$ cat src/rtl/lbist_pkg.sv
// Shared types and constants for the c432 logic-BIST controller.
package lbist_pkg;

  typedef enum logic [1:0] {
    IDLE  = 2'd0,
    SEED  = 2'd1,
    APPLY = 2'd2,
    DONE  = 2'd3
  } state_e;

  localparam int LFSR_W    = 36;
  localparam int MISR_W    = 16;
  localparam int CUT_OUT_W = 7;

  localparam int LFSR_TAP_HI = 35;
  localparam int LFSR_TAP_LO = 10;
  localparam logic [MISR_W-1:0] MISR_POLY = 16'hD008;
  localparam logic [LFSR_W-1:0] LFSR_ZERO_SUB = 36'h000000001;

  function automatic logic [LFSR_W-1:0] lfsr_step(input logic [LFSR_W-1:0] v);
    return {v[LFSR_W-2:0], v[LFSR_TAP_HI] ^ v[LFSR_TAP_LO]};
  endfunction

endpackage

$ cat src/rtl/lbist_misr.sv
// 16-bit MISR compacting CUT responses; o_next exposes the value about to be captured.
module lbist_misr
  import lbist_pkg::*;
(
  input  logic                 clk,
  input  logic                 rst_n,
  input  logic                 i_clr,
  input  logic                 i_en,
  input  logic [CUT_OUT_W-1:0] i_data,
  output logic [MISR_W-1:0]    o_sig,
  output logic [MISR_W-1:0]    o_next
);

  logic [MISR_W-1:0] r_misr;
  logic              w_fb;

  assign w_fb   = ^(r_misr & MISR_POLY);
  assign o_next = {r_misr[MISR_W-2:0], w_fb} ^ {{(MISR_W-CUT_OUT_W){1'b0}}, i_data};
  assign o_sig  = r_misr;

  always_ff @(posedge clk or negedge rst_n) begin
    if (!rst_n)     r_misr <= '0;
    else if (i_clr) r_misr <= '0;
    else if (i_en)  r_misr <= o_next;
  end

endmodule

$ cat src/rtl/lbist_controller.sv
// Logic-BIST sequencer: LFSR patterns onto the c432 inputs, MISR signature out.
// Define LBIST_GOLDEN_CMP_EN to build the registered golden-signature comparator.
module lbist_controller
  import lbist_pkg::*;
#(
  parameter int NUM_PATTERNS = 1000,
  parameter int CNT_W        = 16
) (
  input  logic                 clk,
  input  logic                 rst_n,
  input  logic                 start,
  input  logic                 abort,
  input  logic [LFSR_W-1:0]    seed,
  input  logic [LFSR_W-1:0]    func_in,
  input  logic [CUT_OUT_W-1:0] cut_out,
  input  logic [MISR_W-1:0]    golden,
  output logic [LFSR_W-1:0]    cut_in,
  output logic                 bist_mode,
  output logic                 busy,
  output logic                 done,
  output logic [MISR_W-1:0]    signature,
  output logic                 pass,
  output logic [CNT_W-1:0]     pattern_cnt
);

  state_e            r_state;
  logic [LFSR_W-1:0] r_lfsr;
  logic [CNT_W-1:0]  r_cnt;
  logic              w_apply;
  logic              w_last;
  logic              w_clr;
  logic [MISR_W-1:0] w_misr_next;

  // abort freezes the datapath in the cycle it arrives
  assign w_apply = (r_state == APPLY) && !abort;
  assign w_clr   = (r_state == SEED) && !abort;
  assign w_last  = (r_cnt == CNT_W'(NUM_PATTERNS - 1));

  lbist_misr u_misr (
    .clk    (clk),
    .rst_n  (rst_n),
    .i_clr  (w_clr),
    .i_en   (w_apply),
    .i_data (cut_out),
    .o_sig  (signature),
    .o_next (w_misr_next)
  );

  always_ff @(posedge clk or negedge rst_n) begin
    if (!rst_n) begin
      r_state <= IDLE;
      r_lfsr  <= LFSR_ZERO_SUB;
      r_cnt   <= '0;
    end else if (abort) begin
      r_state <= IDLE;
    end else begin
      case (r_state)
        IDLE:  if (start) r_state <= SEED;
        SEED: begin
          r_lfsr  <= (seed == '0) ? LFSR_ZERO_SUB : seed;
          r_cnt   <= '0;
          r_state <= APPLY;
        end
        APPLY: begin
          r_lfsr <= lfsr_step(r_lfsr);
          r_cnt  <= r_cnt + 1'b1;
          if (w_last) r_state <= DONE;
        end
        DONE:  if (!start) r_state <= IDLE;
        default: r_state <= IDLE;
      endcase
    end
  end

  assign bist_mode   = (r_state == APPLY);
  assign busy        = (r_state == SEED) || (r_state == APPLY);
  assign done        = (r_state == DONE);
  assign pattern_cnt = r_cnt;
  assign cut_in      = bist_mode ? r_lfsr : func_in;

`ifdef LBIST_GOLDEN_CMP_EN
  logic r_pass;

  // compare against the value the MISR captures on the DONE-entry edge
  always_ff @(posedge clk or negedge rst_n) begin
    if (!rst_n)                            r_pass <= 1'b0;
    else if (abort)                        r_pass <= 1'b0;
    else if (w_apply && w_last)            r_pass <= (w_misr_next == golden);
    else if (r_state != DONE || !start)    r_pass <= 1'b0;
  end

  assign pass = r_pass;
`else
  logic w_unused_golden;
  assign w_unused_golden = ^{golden, w_misr_next};
  assign pass = 1'b0;
`endif

endmodule
$ cat config.mk
export PLATFORM = asap7
export DESIGN_NAME = lbist_controller
export DESIGN_NICKNAME = d
export VERILOG_FILES = /design/src/rtl/lbist_pkg.sv /design/src/rtl/lbist_misr.sv /design/src/rtl/lbist_controller.sv
export SDC_FILE = /design/constraint.sdc
export NUM_CORES = 1
export LEC_CHECK = 0
export BUFFER_PORTS_ARGS = -buffer_cell BUFx2_ASAP7_75t_R
export CORE_ASPECT_RATIO = 0.9
export CORE_MARGIN = 1
export CORE_UTILIZATION = 52
export CORNER = TC
export DETAILED_ROUTE_END_ITERATION = 10
export PLACE_DENSITY = 0.88
export SYNTH_ARGS = -nofsm -noshare
export SYNTH_HDL_FRONTEND = slang
export SYNTH_SLANG_ARGS = --single-unit
export TNS_END_PERCENT = 5
$ cat constraint.sdc
# times in ps, capacitances in fF
create_clock -name clk -period 356 [get_ports clk]
set_clock_uncertainty 10 [all_clocks]
set_input_delay 17.8 -clock clk [delete_from_list [all_inputs] [get_ports clk]]
set_output_delay 17.8 -clock clk [all_outputs]
set_load 1 [all_outputs]
Word-level counts from Yosys, hierarchy flattened

Index checks and enable logic that the tools add are counted.

Register bits after elaboration: 70
Input port bits: 99
Output and inout port bits: 72
Word-level logic and storage cells: 37

$add $sub $neg: 1
Eq/ne operators: 7
Multiplexer cells: 11
Bitwise logic cells: 3
Reductions and logical operators: 11

Operators by type and width:

| operator                                                                 | number |
|---|---|
| 36-bit two-way mux                                                       | 2 |
| 36-bit case mux with 2 select lines                                      | 1 |
| 36-bit zero test                                                         | 1 |
| 16-bit two-way mux                                                       | 2 |
| 16-bit case mux with 2 select lines                                      | 1 |
| 16-bit by 1-bit adder with 16-bit output (second input constant)         | 1 |
| 16-bit by 10-bit equality test with 1-bit output (second input constant) | 1 |
| 16-bit XOR reduction                                                     | 1 |
| 16-bit by 7-bit bitwise XOR with 16-bit output                           | 1 |
| 2-bit two-way mux                                                        | 4 |
| 2-bit case mux with 4 select lines                                       | 1 |
| 3-bit != test (second input constant)                                    | 2 |
| 2-bit equality test (second input constant)                              | 2 |
| 2-bit nonzero test                                                       | 2 |
| 3-bit by 2-bit != test with 1-bit output (second input constant)         | 1 |
| 3-bit AND reduction                                                      | 1 |
| 2-bit by 1-bit equality test with 1-bit output (second input constant)   | 1 |
| 1-bit logical AND                                                        | 2 |
| 2-bit zero test                                                          | 1 |
| 2-bit AND reduction                                                      | 1 |
| 1-bit zero test                                                          | 1 |
| 1-bit logical OR                                                         | 1 |
| 1-bit NOT                                                                | 1 |
| 1-bit bitwise XOR                                                        | 1 |

Depth between registers and ports, before layout

Gate-level depths: netlist of the first run.

Depth in word-level cells: 4
Depth in mapped cells: 7
Mapped depth without buffers: 5

Hierarchy

Synthesis of the first run repeated with hierarchy kept, for this count alone.

Cell total of the unflattened synthesis: 558
Area total of the unflattened synthesis: 71.602 um2

Modules (own cells, without submodules):

| module           | times used | cells an instance | area an instance (um2) |
|---|---|---|---|
| lbist_controller | 1          | 464               | 58.510 |
| lbist_misr       | 1          | 94                | 13.093 |

Worst setup path before layout of the first run

No wires, ideal clock.

Path type: reg2reg
From: reg r_state[0]
To: reg r_lfsr[28]
Data arrival time: 235.3 ps
Slack: 84.8 ps
Cell stages (with the launch flop): 8
Clock period less this slack: 271.2 ps
Cell sequence: DFFASRHQNx1 -> XNOR2x2 -> INVx3 -> AND2x2 -> BUFx6f -> BUFx3 -> OA211x2 -> AOI21x1

Longest elaborated chain between the ends: 3
Elaborated cells between the ends (all ways): 5

Ends and longest elaborated chain:

| element                                                                               | line                   | source |
|---|---|---|
| start: declaration                                                                    | lbist_controller.sv:26 | `state_e r_state;` |
| start signal: assignment                                                              | lbist_controller.sv:51 | `r_state <= IDLE;` |
| start signal: assignment                                                              | lbist_controller.sv:55 | `r_state <= IDLE;` |
| start signal: assignment                                                              | lbist_controller.sv:58 | `IDLE: if (start) r_state <= SEED;` |
| 2-bit equality test or 2-bit by 1-bit equality test with 1-bit output (tied branches) | lbist_controller.sv:57 | `case (r_state)` |
| 2-bit nonzero test (no source line)                                                   | n/a                    |  |
| 2-bit AND reduction (no source line)                                                  | n/a                    |  |
| end signal: assignment                                                                | lbist_controller.sv:60 | `r_lfsr <= (seed == '0) ? LFSR_ZERO_SUB : seed;` |
| end signal: assignment                                                                | lbist_controller.sv:65 | `r_lfsr <= lfsr_step(r_lfsr);` |
| end: declaration                                                                      | lbist_controller.sv:27 | `logic [LFSR_W-1:0] r_lfsr;` |

Several ways; a longest one is shown, not always the timed one.
A chain may end at the register's enable or synchronous reset.

Final worst setup path of the first run

From: reg r_state[1]
To: out cut_in[7]

Longest elaborated chain between the ends: 2

Ends and longest elaborated chain:

| element             | line                   | source |
|---|---|---|
| 2-bit equality test | lbist_controller.sv:75 | `assign bist_mode = (r_state == APPLY);` |
| 36-bit two-way mux  | lbist_controller.sv:79 | `assign cut_in = bist_mode ? r_lfsr : func_in;` |
| end: declaration    | lbist_controller.sv:17 | `output logic [LFSR_W-1:0] cut_in,` |

Every way passes these cells.

==> flow_summary.ini, run 1 <==
[status]
status = finished clean

[yosys]
synth_area_leaders = DFFASRHQNx1 (42%), OAI21x1 (7.4%), INVx1 (7.3%), OA211x2 (7.2%), AOI21x1 (7.0%)
yosysTopAreaCell = DFFASRHQNx1
ys_seq_area_frac = 0.421
synth_cells = 473
synth.top_cell.area_share = 0.421
syn_area_um2 = 63.0
yosysWarnings = 1
avgSynthCellArea_um2 = 0.133
ys_types = 34
ys_ff_latch = 70

[critical_path]
critPathRequiredTime_ps = 328
start_kind = flop
r2r_setup_slack_ps = 38
reg2reg_to = r_lfsr[11]$_DFFE_PN0P_
timing.rr.start = r_state[1]$_DFFE_PN0P_
ff2ff_path_depth = 5
crit_arrival_ps = 313
end_kind = primary output
critical_path_peak_fanout = 21
critPathCapture = cut_in[7]
crit_start = r_state[1]$_DFFE_PN0P_
criticalPathCategory = reg -> out

[place]
place_ws_ps = 49.0
gp_congestion = 0.559
port_buffers = 153
dpl.hpwl_mm = 1.13
place_area_um2 = 78.3

[routing]
ant_nets = 0
wl_per_cell_um = 1.88
wl_m4_um = 172
wl_m3_um = 809
vias = 5747
viasPerCell = 6.90
wl_m2_um = 475
wl_mm = 1.56
drt_first_pass_iters = 4
route.detailed.drc = 0
drtIter0Drc = 176

[timing]
holdWs_ps = 0.0273
slew_headroom = 0.468
tns_ps = 0
rsz0062_at_grt = false
tightest_slew_ps = 170
worst_slack_ps = 15.0
maxSlewViolCount = 0
achievable-frequency_mhz = 2930
period_needed_ps = 341
fin_crit_sh = 0.958
timing.final.hold_violations = 0
setup_violations = 0

[clocking]
cts_inserted_buffers = 9
clock_path_buffers = 2
clk_latency_ps = 63
cts_setup_buffers = 0
cts_sinks = 70
cts.clk_slew.worst_paths_ps = 26
ctsHtreeMaxLevel = 3
cts_tree = built
cts_root_buffer = BUFx4

[grt]
overflow = 0
grt_pass1_vias = 5456
grt_pass1_wl_mm = 2.46
grt_start_max_net_pins = 41
grt.total_usage = 0.112

[power_and_ir_drop]
power_density_nw_per_um2 = 9880
power_leakage_uw = 0.0618
peakVddDrop_uv = 3450
p_total_uw = 836

[final_layout]
drive_gt1_frac = 0.413
regArea_um2 = 26.5
final_area_um2 = 84.7
multi_input_area_um2 = 29.1
syn_to_final_growth_pct = 34.4
antenna_cells = 0
layout.nets = 851
fill_cells = 547

[floorplan]
core_um2 = 119
chipWidth_um = 13.6
io_pins = 171
fp-row-count = 38
dieArea_um2 = 169
die_h_um = 12.4
start_util = 0.531

[job]
cap_violations = 0

[worst_hold_path]
hp-class = in -> reg
## Yosys cell counts
library cell and n:
BUFx3 3, AND3x1 11, INVx3 1, OAI21x1 40, INVx2 1, OR4x1 9, TIEHIx1 1, AO32x1 17
NOR3x1 3, OR5x2 1, AO21x1 10, BUFx6f 3, AO221x1 1, INVx1 105, NOR2x1 6, AO31x2 1
AOI22x1 1, OA31x2 1, NAND2x1 4, OR3x1 45, DFFASRHQNx1 70, OR3x2 1, BUFx2 27, XNOR2x2 13
TIELOx1 1, AOI21x1 38, AND5x1 2, OA211x2 39, OR5x1 6, OR4x2 1, AND2x2 4, AOI211x1 2
AND4x1 3, OA21x2 2
## worst max-delay path, cell delays in order (launching register included)
cell         delay [ps]
DFFASRHQNx1          78
INVx2                30
AND2x4               39
BUFx3                36
BUFx6f               29
OAI21x1              13
BUFx2                22
## routing by layer
layer | GRT usage | vias to the layer above | share of wire
M1 | - | 2112 | -
M2 | 0.233 | 3012 | 0.30
M3 | 0.237 | 495 | 0.52
M4 | 0.0348 | 128 | 0.11
M5 | 0.0444 | 0 | 0.067
M6 | 0 | 0 | 0
M7 | 0 | - | 0
## worst min path at each step
stage                     slack, ps      from                endpoint  cells past startpoint
after floorplan                 -19     rst_n   r_lfsr[0]$_DFFE_PN1P_                      0
after global placement           41     rst_n  r_lfsr[12]$_DFFE_PN0P_                      1
after detailed placement         41     rst_n  r_lfsr[12]$_DFFE_PN0P_                      1
after CTS                      0.03   seed[4]   r_lfsr[4]$_DFFE_PN0P_                      5
after global routing           -0.4  seed[15]  r_lfsr[15]$_DFFE_PN0P_                      5
final                          0.03   seed[4]   r_lfsr[4]$_DFFE_PN0P_                      5
## flip-flops by register name, summed over array words and instances (netlist names)
register and cells:
r_lfsr 36, pattern_cnt 16, u_misr.o_sig 16, r_state 2
## timing repair
| item | 4_1_cts | 5_1_grt |
|---|---|---|
| gates resized for setup | 1 | 0 |
| hold buffers | 59 | 6 |
| endpoints found under the setup margin | 16 | 0 |
| endpoints found under the hold margin | 81 | 6 |
## power by group
group	switching [uW]	internal [uW]
combinational	152	162
clock	92.8	57.8
sequential	67.9	304
## cells in the final DEF (no fill, tap or decap), types with 4 or more instances in the layout
cell type,instances
OAI21x1,40
OR3x1,45
NOR2x1,6
OA211x2,39
AOI21x1,38
AND3x1,11
OR4x1,9
INVx1,105
BUFx6f,4
TIEHIx1,70
OR5x1,6
DFFASRHQNx1,70
AO21x1,10
BUFx2,219
BUFx4,9
XNOR2x2,13
NAND2x1,4
AO32x1,17
BUFx3,9
## logic make-up after synthesis
kind of cell | Yosys count | synth area share
DFF | 70 | 0.421
xor gates and xnor gates | 13 | 0.0331
buffers and inverters | 140 | 0.117
other | 2 | 0.00139
AOI/OAI and AO/OA | 152 | 0.283
and+or+nand+nor | 96 | 0.145
## per-stage QoR
step,util,instances
after floorplan,-,542
after global placement,0.660,752
after detailed placement,0.660,752
after CTS,0.710,827
after global routing,0.714,833
final,0.714,833
## area by class of cell
type | count | area share
inverters | 107 | 0.0558
multi-input cells | 261 | 0.343
well taps | 76 | 0.0262
clock buffers | 10 | 0.0117
tie cells | 71 | 0.0367
clock inverters | 6 | 0.00672
repair buffers | 232 | 0.206
flip-flops and latches | 70 | 0.313
Power figures use the tool's default switching activity.
==> inputs of run 2 (changes only) <==
==> constraint.sdc (replaced) <==
# times in ps, capacitances in fF
create_clock -name clk -period 356 [get_ports clk]
set_clock_uncertainty 10 [all_clocks]
set_input_delay 53.4 -clock clk [delete_from_list [all_inputs] [get_ports clk]]
set_output_delay 53.4 -clock clk [all_outputs]
set_load 1 [all_outputs]
==> run 2 against run 1 <==
Net effect:
- utilization decreased by 3.8 points
- wire length decreased by 7.0%
- power decreased by 0.13%
- critical path type unchanged
- via count decreased by 6.2%
- global-route usage decreased by 0.69 points
- final cell count decreased by 7.8%
- die area unchanged
- critical path depth decreased by 2
- sequential cell count unchanged
- worst hold slack improved by 3.9 ps
- register-to-register slack got worse by 25 ps
- the run now ends with negative setup slack unresolved
- sequential share of layout area increased by 1.8 points
==> flow_summary.ini, run 2 (synthesis results as in run 1) <==
[clocking]
hold_buffers = 0
clk_latency_ps = 61
cts_inserted_buffers = 9
ctsHtreeMaxLevel = 3
cts.clk_slew.worst_paths_ps = 22
cts_sinks = 70
cts_tree = built
cts_root_buffer = BUFx4
clock_path_buffers = 2

[status]
failed_checks = negative setup slack
status = complete, but fails checks

[place]
port_buffers = 153
dpl.hpwl_mm = 1.11
gp_congestion = 0.555
place_ws_ps = 31.4

[critical_path]
r2r_setup_slack_ps = 14
reg2reg_to = r_lfsr[29]$_DFFE_PN0P_
start_kind = flop
criticalPathCategory = reg -> out
end_kind = primary output
timing.rr.start = r_state[1]$_DFFE_PN0P_
ff2ff_path_depth = 6
critical_path_peak_fanout = 40
critPathRequiredTime_ps = 293
crit_arrival_ps = 297

[worst_hold_path]
hp-class = in -> async

[grt]
grt.total_usage = 0.105
overflow = 0
grt_start_max_net_pins = 73
grt_pass1_wl_mm = 2.35
grt_pass1_vias = 5251

[power_and_ir_drop]
peakVddDrop_uv = 3390
power_density_nw_per_um2 = 10400
power_leakage_uw = 0.0574

[final_layout]
multi_input_area_um2 = 29.0
regArea_um2 = 26.5
largest_register = r_lfsr
fill_cells = 632
final_cell_mix = BUFx2 (155), INVx1 (105), DFFASRHQNx1 (70), TIEHIx1 (70), OR3x1 (45)
layout.nets = 786
syn_to_final_growth_pct = 27.1
antenna_cells = 0
drive_gt1_frac = 0.358
largest_reg_flops = 36
final_common_cell = BUFx2

[floorplan]
chipWidth_um = 13.6
io_pins = 171
die_h_um = 12.4
start_util = 0.531
core_um2 = 119
dieArea_um2 = 169
fp-row-count = 38

[timing]
setup_violations = 16
tightest_slew_ps = 163
maxSlewViolCount = 0
period_needed_ps = 360
rsz0062_at_grt = false
worst_slack_ps = -4.32
fin_crit_sh = 1.01
holdWs_ps = 3.91
achievable-frequency_mhz = 2780
slew_headroom = 0.492
tns_ps = -49.3
timing.final.hold_violations = 0

[routing]
route.detailed.drc = 0
wl_m4_um = 166
drtIter0Drc = 238
wl_mm = 1.45
wl_m3_um = 726
vias = 5392
drt_first_pass_iters = 4
wl_per_cell_um = 1.89
wl_m2_um = 448
ant_nets = 0
viasPerCell = 7.02

[job]
cap_violations = 0
==> run 2: repair_timing <==
item,CTS,global route
setup buffers,2,2
setup endpoints to repair,37,37
gates cloned,0,0
resized for setup,1,3
==> run 2: report_power, final <==
group / internal (uW) / total (uW) / switching, uW
Clock: 83.6 / 165 / 81.2
Sequential: 304 / 371 / 67.5
Combinational: 152 / 299 / 147
Total: 539 / 835 / 296
==> run 2: area by class of cell <==
type,count,share of cell area
tie cells,71,0.0388
multi-input cells,261,0.362
inverters,107,0.0590
repair buffers,167,0.159
well taps,76,0.0277
clock inverters,2,0.00200
clock buffers,14,0.0202
flip-flops and latches,70,0.331
==> run 2: per-layer routing <==
| layer | GRT usage | share of wire | vias to the layer above |
|---|---|---|---|
| M1 | - | - | 1982 |
| M2 | 0.226 | 0.31 | 2807 |
| M3 | 0.218 | 0.50 | 482 |
| M4 | 0.0269 | 0.11 | 121 |
| M5 | 0.0455 | 0.077 | 0 |
| M6 | 0 | 0 | 0 |
| M7 | 0 | 0 | - |
==> run 2: how the worst max path moves through the flow <==
stage,from,endpoint,slack [ps],depth (start not counted)
after floorplan,r_state[1]$_DFFE_PN0P_,cut_in[10],62,6
after global placement,r_state[1]$_DFFE_PN0P_,r_lfsr[22]$_DFFE_PN0P_,36,5
after detailed placement,r_state[1]$_DFFE_PN0P_,r_lfsr[30]$_DFFE_PN0P_,31,5
after CTS,r_state[1]$_DFFE_PN0P_,cut_in[15],0.7,5
after global routing,r_state[1]$_DFFE_PN0P_,cut_in[27],0.1,4
final,r_state[1]$_DFFE_PN0P_,cut_in[27],-4,4
==> run 2: stage by stage <==
| step | instance area (um2) | std cells | utilization | power, uW |
|---|---|---|---|---|
| floorplan | 66.0 | 542 | - | 587 |
| global placement | 77.8 | 748 | 0.657 | 664 |
| detailed placement | 77.8 | 748 | 0.657 | 672 |
| CTS | 79.8 | 766 | 0.673 | 833 |
| global route | 80.1 | 768 | 0.676 | 864 |
| finish | 80.1 | 768 | 0.676 | 835 |
==> run 2: critical path, stage by stage (launching register included) <==
cell and delay (ps):
DFFASRHQNx1 74, BUFx4 53, OR3x1 52, OAI21x1 10, BUFx2 24
==> inputs of run 3 (changes only) <==
- PLACE_DENSITY: 0.88 -> 0.84
==> run 3 against run 2 <==
Net effect:
- the flow now finishes without violations
- sequential cell count did not move
- clock-buffer cell count up 1
- combinational power rose by 2%
- final cell count rose by 0.91%
- non-clock buffer count rose by 8
- critical path type unchanged
- largest power group unchanged
==> flow_summary.ini, run 3 (synthesis results as in run 1) <==
[final_layout]
syn_to_final_growth_pct = 28.4
final_common_cell = BUFx2
multi_input_area_um2 = 29.1
antenna_cells = 0
layout.nets = 794
largest_reg_flops = 36
largest_register = r_lfsr
drive_gt1_frac = 0.365
regArea_um2 = 26.5
fill_cells = 610
final_cell_mix = BUFx2 (159), INVx1 (105), DFFASRHQNx1 (70), TIEHIx1 (70), OR3x1 (45)

[clocking]
ctsHtreeMaxLevel = 3
cts_inserted_buffers = 9
cts_sinks = 70
cts_tree = built
cts_root_buffer = BUFx4
clock_path_buffers = 2
cts.clk_slew.worst_paths_ps = 21
clk_latency_ps = 63

[grt]
overflow = 0
grt_start_max_net_pins = 41
grt_pass1_wl_mm = 2.31
grt.total_usage = 0.106
grt_pass1_vias = 5217

[routing]
route.detailed.drc = 0
viasPerCell = 7.08
ant_nets = 0
vias = 5485
wl_per_cell_um = 1.89
drtIter0Drc = 138
wl_mm = 1.46
drt_first_pass_iters = 4

[critical_path]
critPathRequiredTime_ps = 293
crit_arrival_ps = 280
start_kind = flop
cp_slowest_cell = DFFASRHQNx1
path_cells = INVx2, AND2x4, BUFx6f, OAI21x1, BUFx2
criticalPathCategory = reg -> out
critical_path_peak_fanout = 18
end_kind = primary output
r2r_setup_slack_ps = 32
critPathMaxStageDelay_ps = 78

[power_and_ir_drop]
power_leakage_uw = 0.0589
power_density_nw_per_um2 = 10300
peakVddDrop_uv = 2780

[place]
gp_congestion = 0.568
dpl.hpwl_mm = 1.12
port_buffers = 153

[timing]
holdWs_ps = 5.87
slew_headroom = 0.600
fin_crit_sh = 0.964
setup_violations = 0
rsz0062_at_grt = false
achievable-frequency_mhz = 2910
maxSlewViolCount = 0
tns_ps = 0
period_needed_ps = 343
timing.final.hold_violations = 0
tightest_slew_ps = 128

[floorplan]
dieArea_um2 = 169
io_pins = 171
start_util = 0.531
die_h_um = 12.4
fp-row-count = 38
chipWidth_um = 13.6
core_um2 = 119

[job]
cap_violations = 0

[status]
status = finished clean

[worst_hold_path]
hp-class = in -> async
run 3: cell count changes in the layout (fill, tap and decap cells not counted):
| cell | change |
|---|---|
| BUFx2 | +4 |
| INVx4 | -1 |
| AND2x2 | -1 |
| AND2x4 | +1 |
| BUFx4f | +1 |
| BUFx6f | +3 |
| BUFx4 | -1 |
| BUFx3 | +2 |
| INVx3 | -1 |
run 3: metrics by stage:
stage	cell area [um2]	utilization	total power, uW	cells	worst slack, ps
finish	80.9	0.682	836	775	12.8
global route	80.9	0.682	865	775	2.88
CTS	80.6	0.680	835	773	7.94
detailed placement	78.5	0.662	677	754	42.9
global placement	78.5	0.662	669	754	47.0
floorplan	66.0	-	587	542	62.3
run 3: critical path: cells and delay by family, from the launching register on:
kind,cells,cell delay [ps]
simple gates,1,41
buf+inv,3,80
compound gates,1,13
flops,1,78
run 3: timing repair:
item,4_1_cts,5_1_grt
setup endpoints to repair,31,25
hold endpoints to repair,11,0
hold buffers,3,0
gates resized for setup,1,3
setup buffers,1,2
run 3: metal layers:
layer  GRT usage  routed length (um)
M2         0.225                 460
M3         0.209                 699
M4        0.0406                 189
M5        0.0477                 114
M6             0                   0
M7             0                   0
run 3: final timing paths:
kind / endpoint / start / depth (start not counted)
setup / recovery: cut_in[27] / r_state[1]$_DFFE_PN0P_ / 5
hold / removal: r_lfsr[0]$_DFFE_PN1P_ / rst_n / 3
setup reg to reg: r_lfsr[21]$_DFFE_PN0P_ / r_state[0]$_DFFE_PN0P_ / 6
hold reg to reg: r_lfsr[6]$_DFFE_PN0P_ / r_lfsr[6]$_DFFE_PN0P_ / 1
max in group asynchronous: u_misr.o_sig[6]$_DFFE_PN0P_ / rst_n / 4
min in group clk: r_lfsr[11]$_DFFE_PN0P_ / seed[11] / 4
run 3: report_power, final:
group	switching, uW	total (uW)	internal [uW]
registers	67.2	371	304
clock network	76.9	161	83.9
logic	148	304	156
total	292	836	544
run 3: area by class of cell:
cell class / count / area share
clock buffers: 15 / 0.0209
repair buffers: 175 / 0.168
well taps: 76 / 0.0274
tie cells: 71 / 0.0384
inverters: 107 / 0.0584
flip-flops and latches: 70 / 0.328
multi-input cells: 261 / 0.359
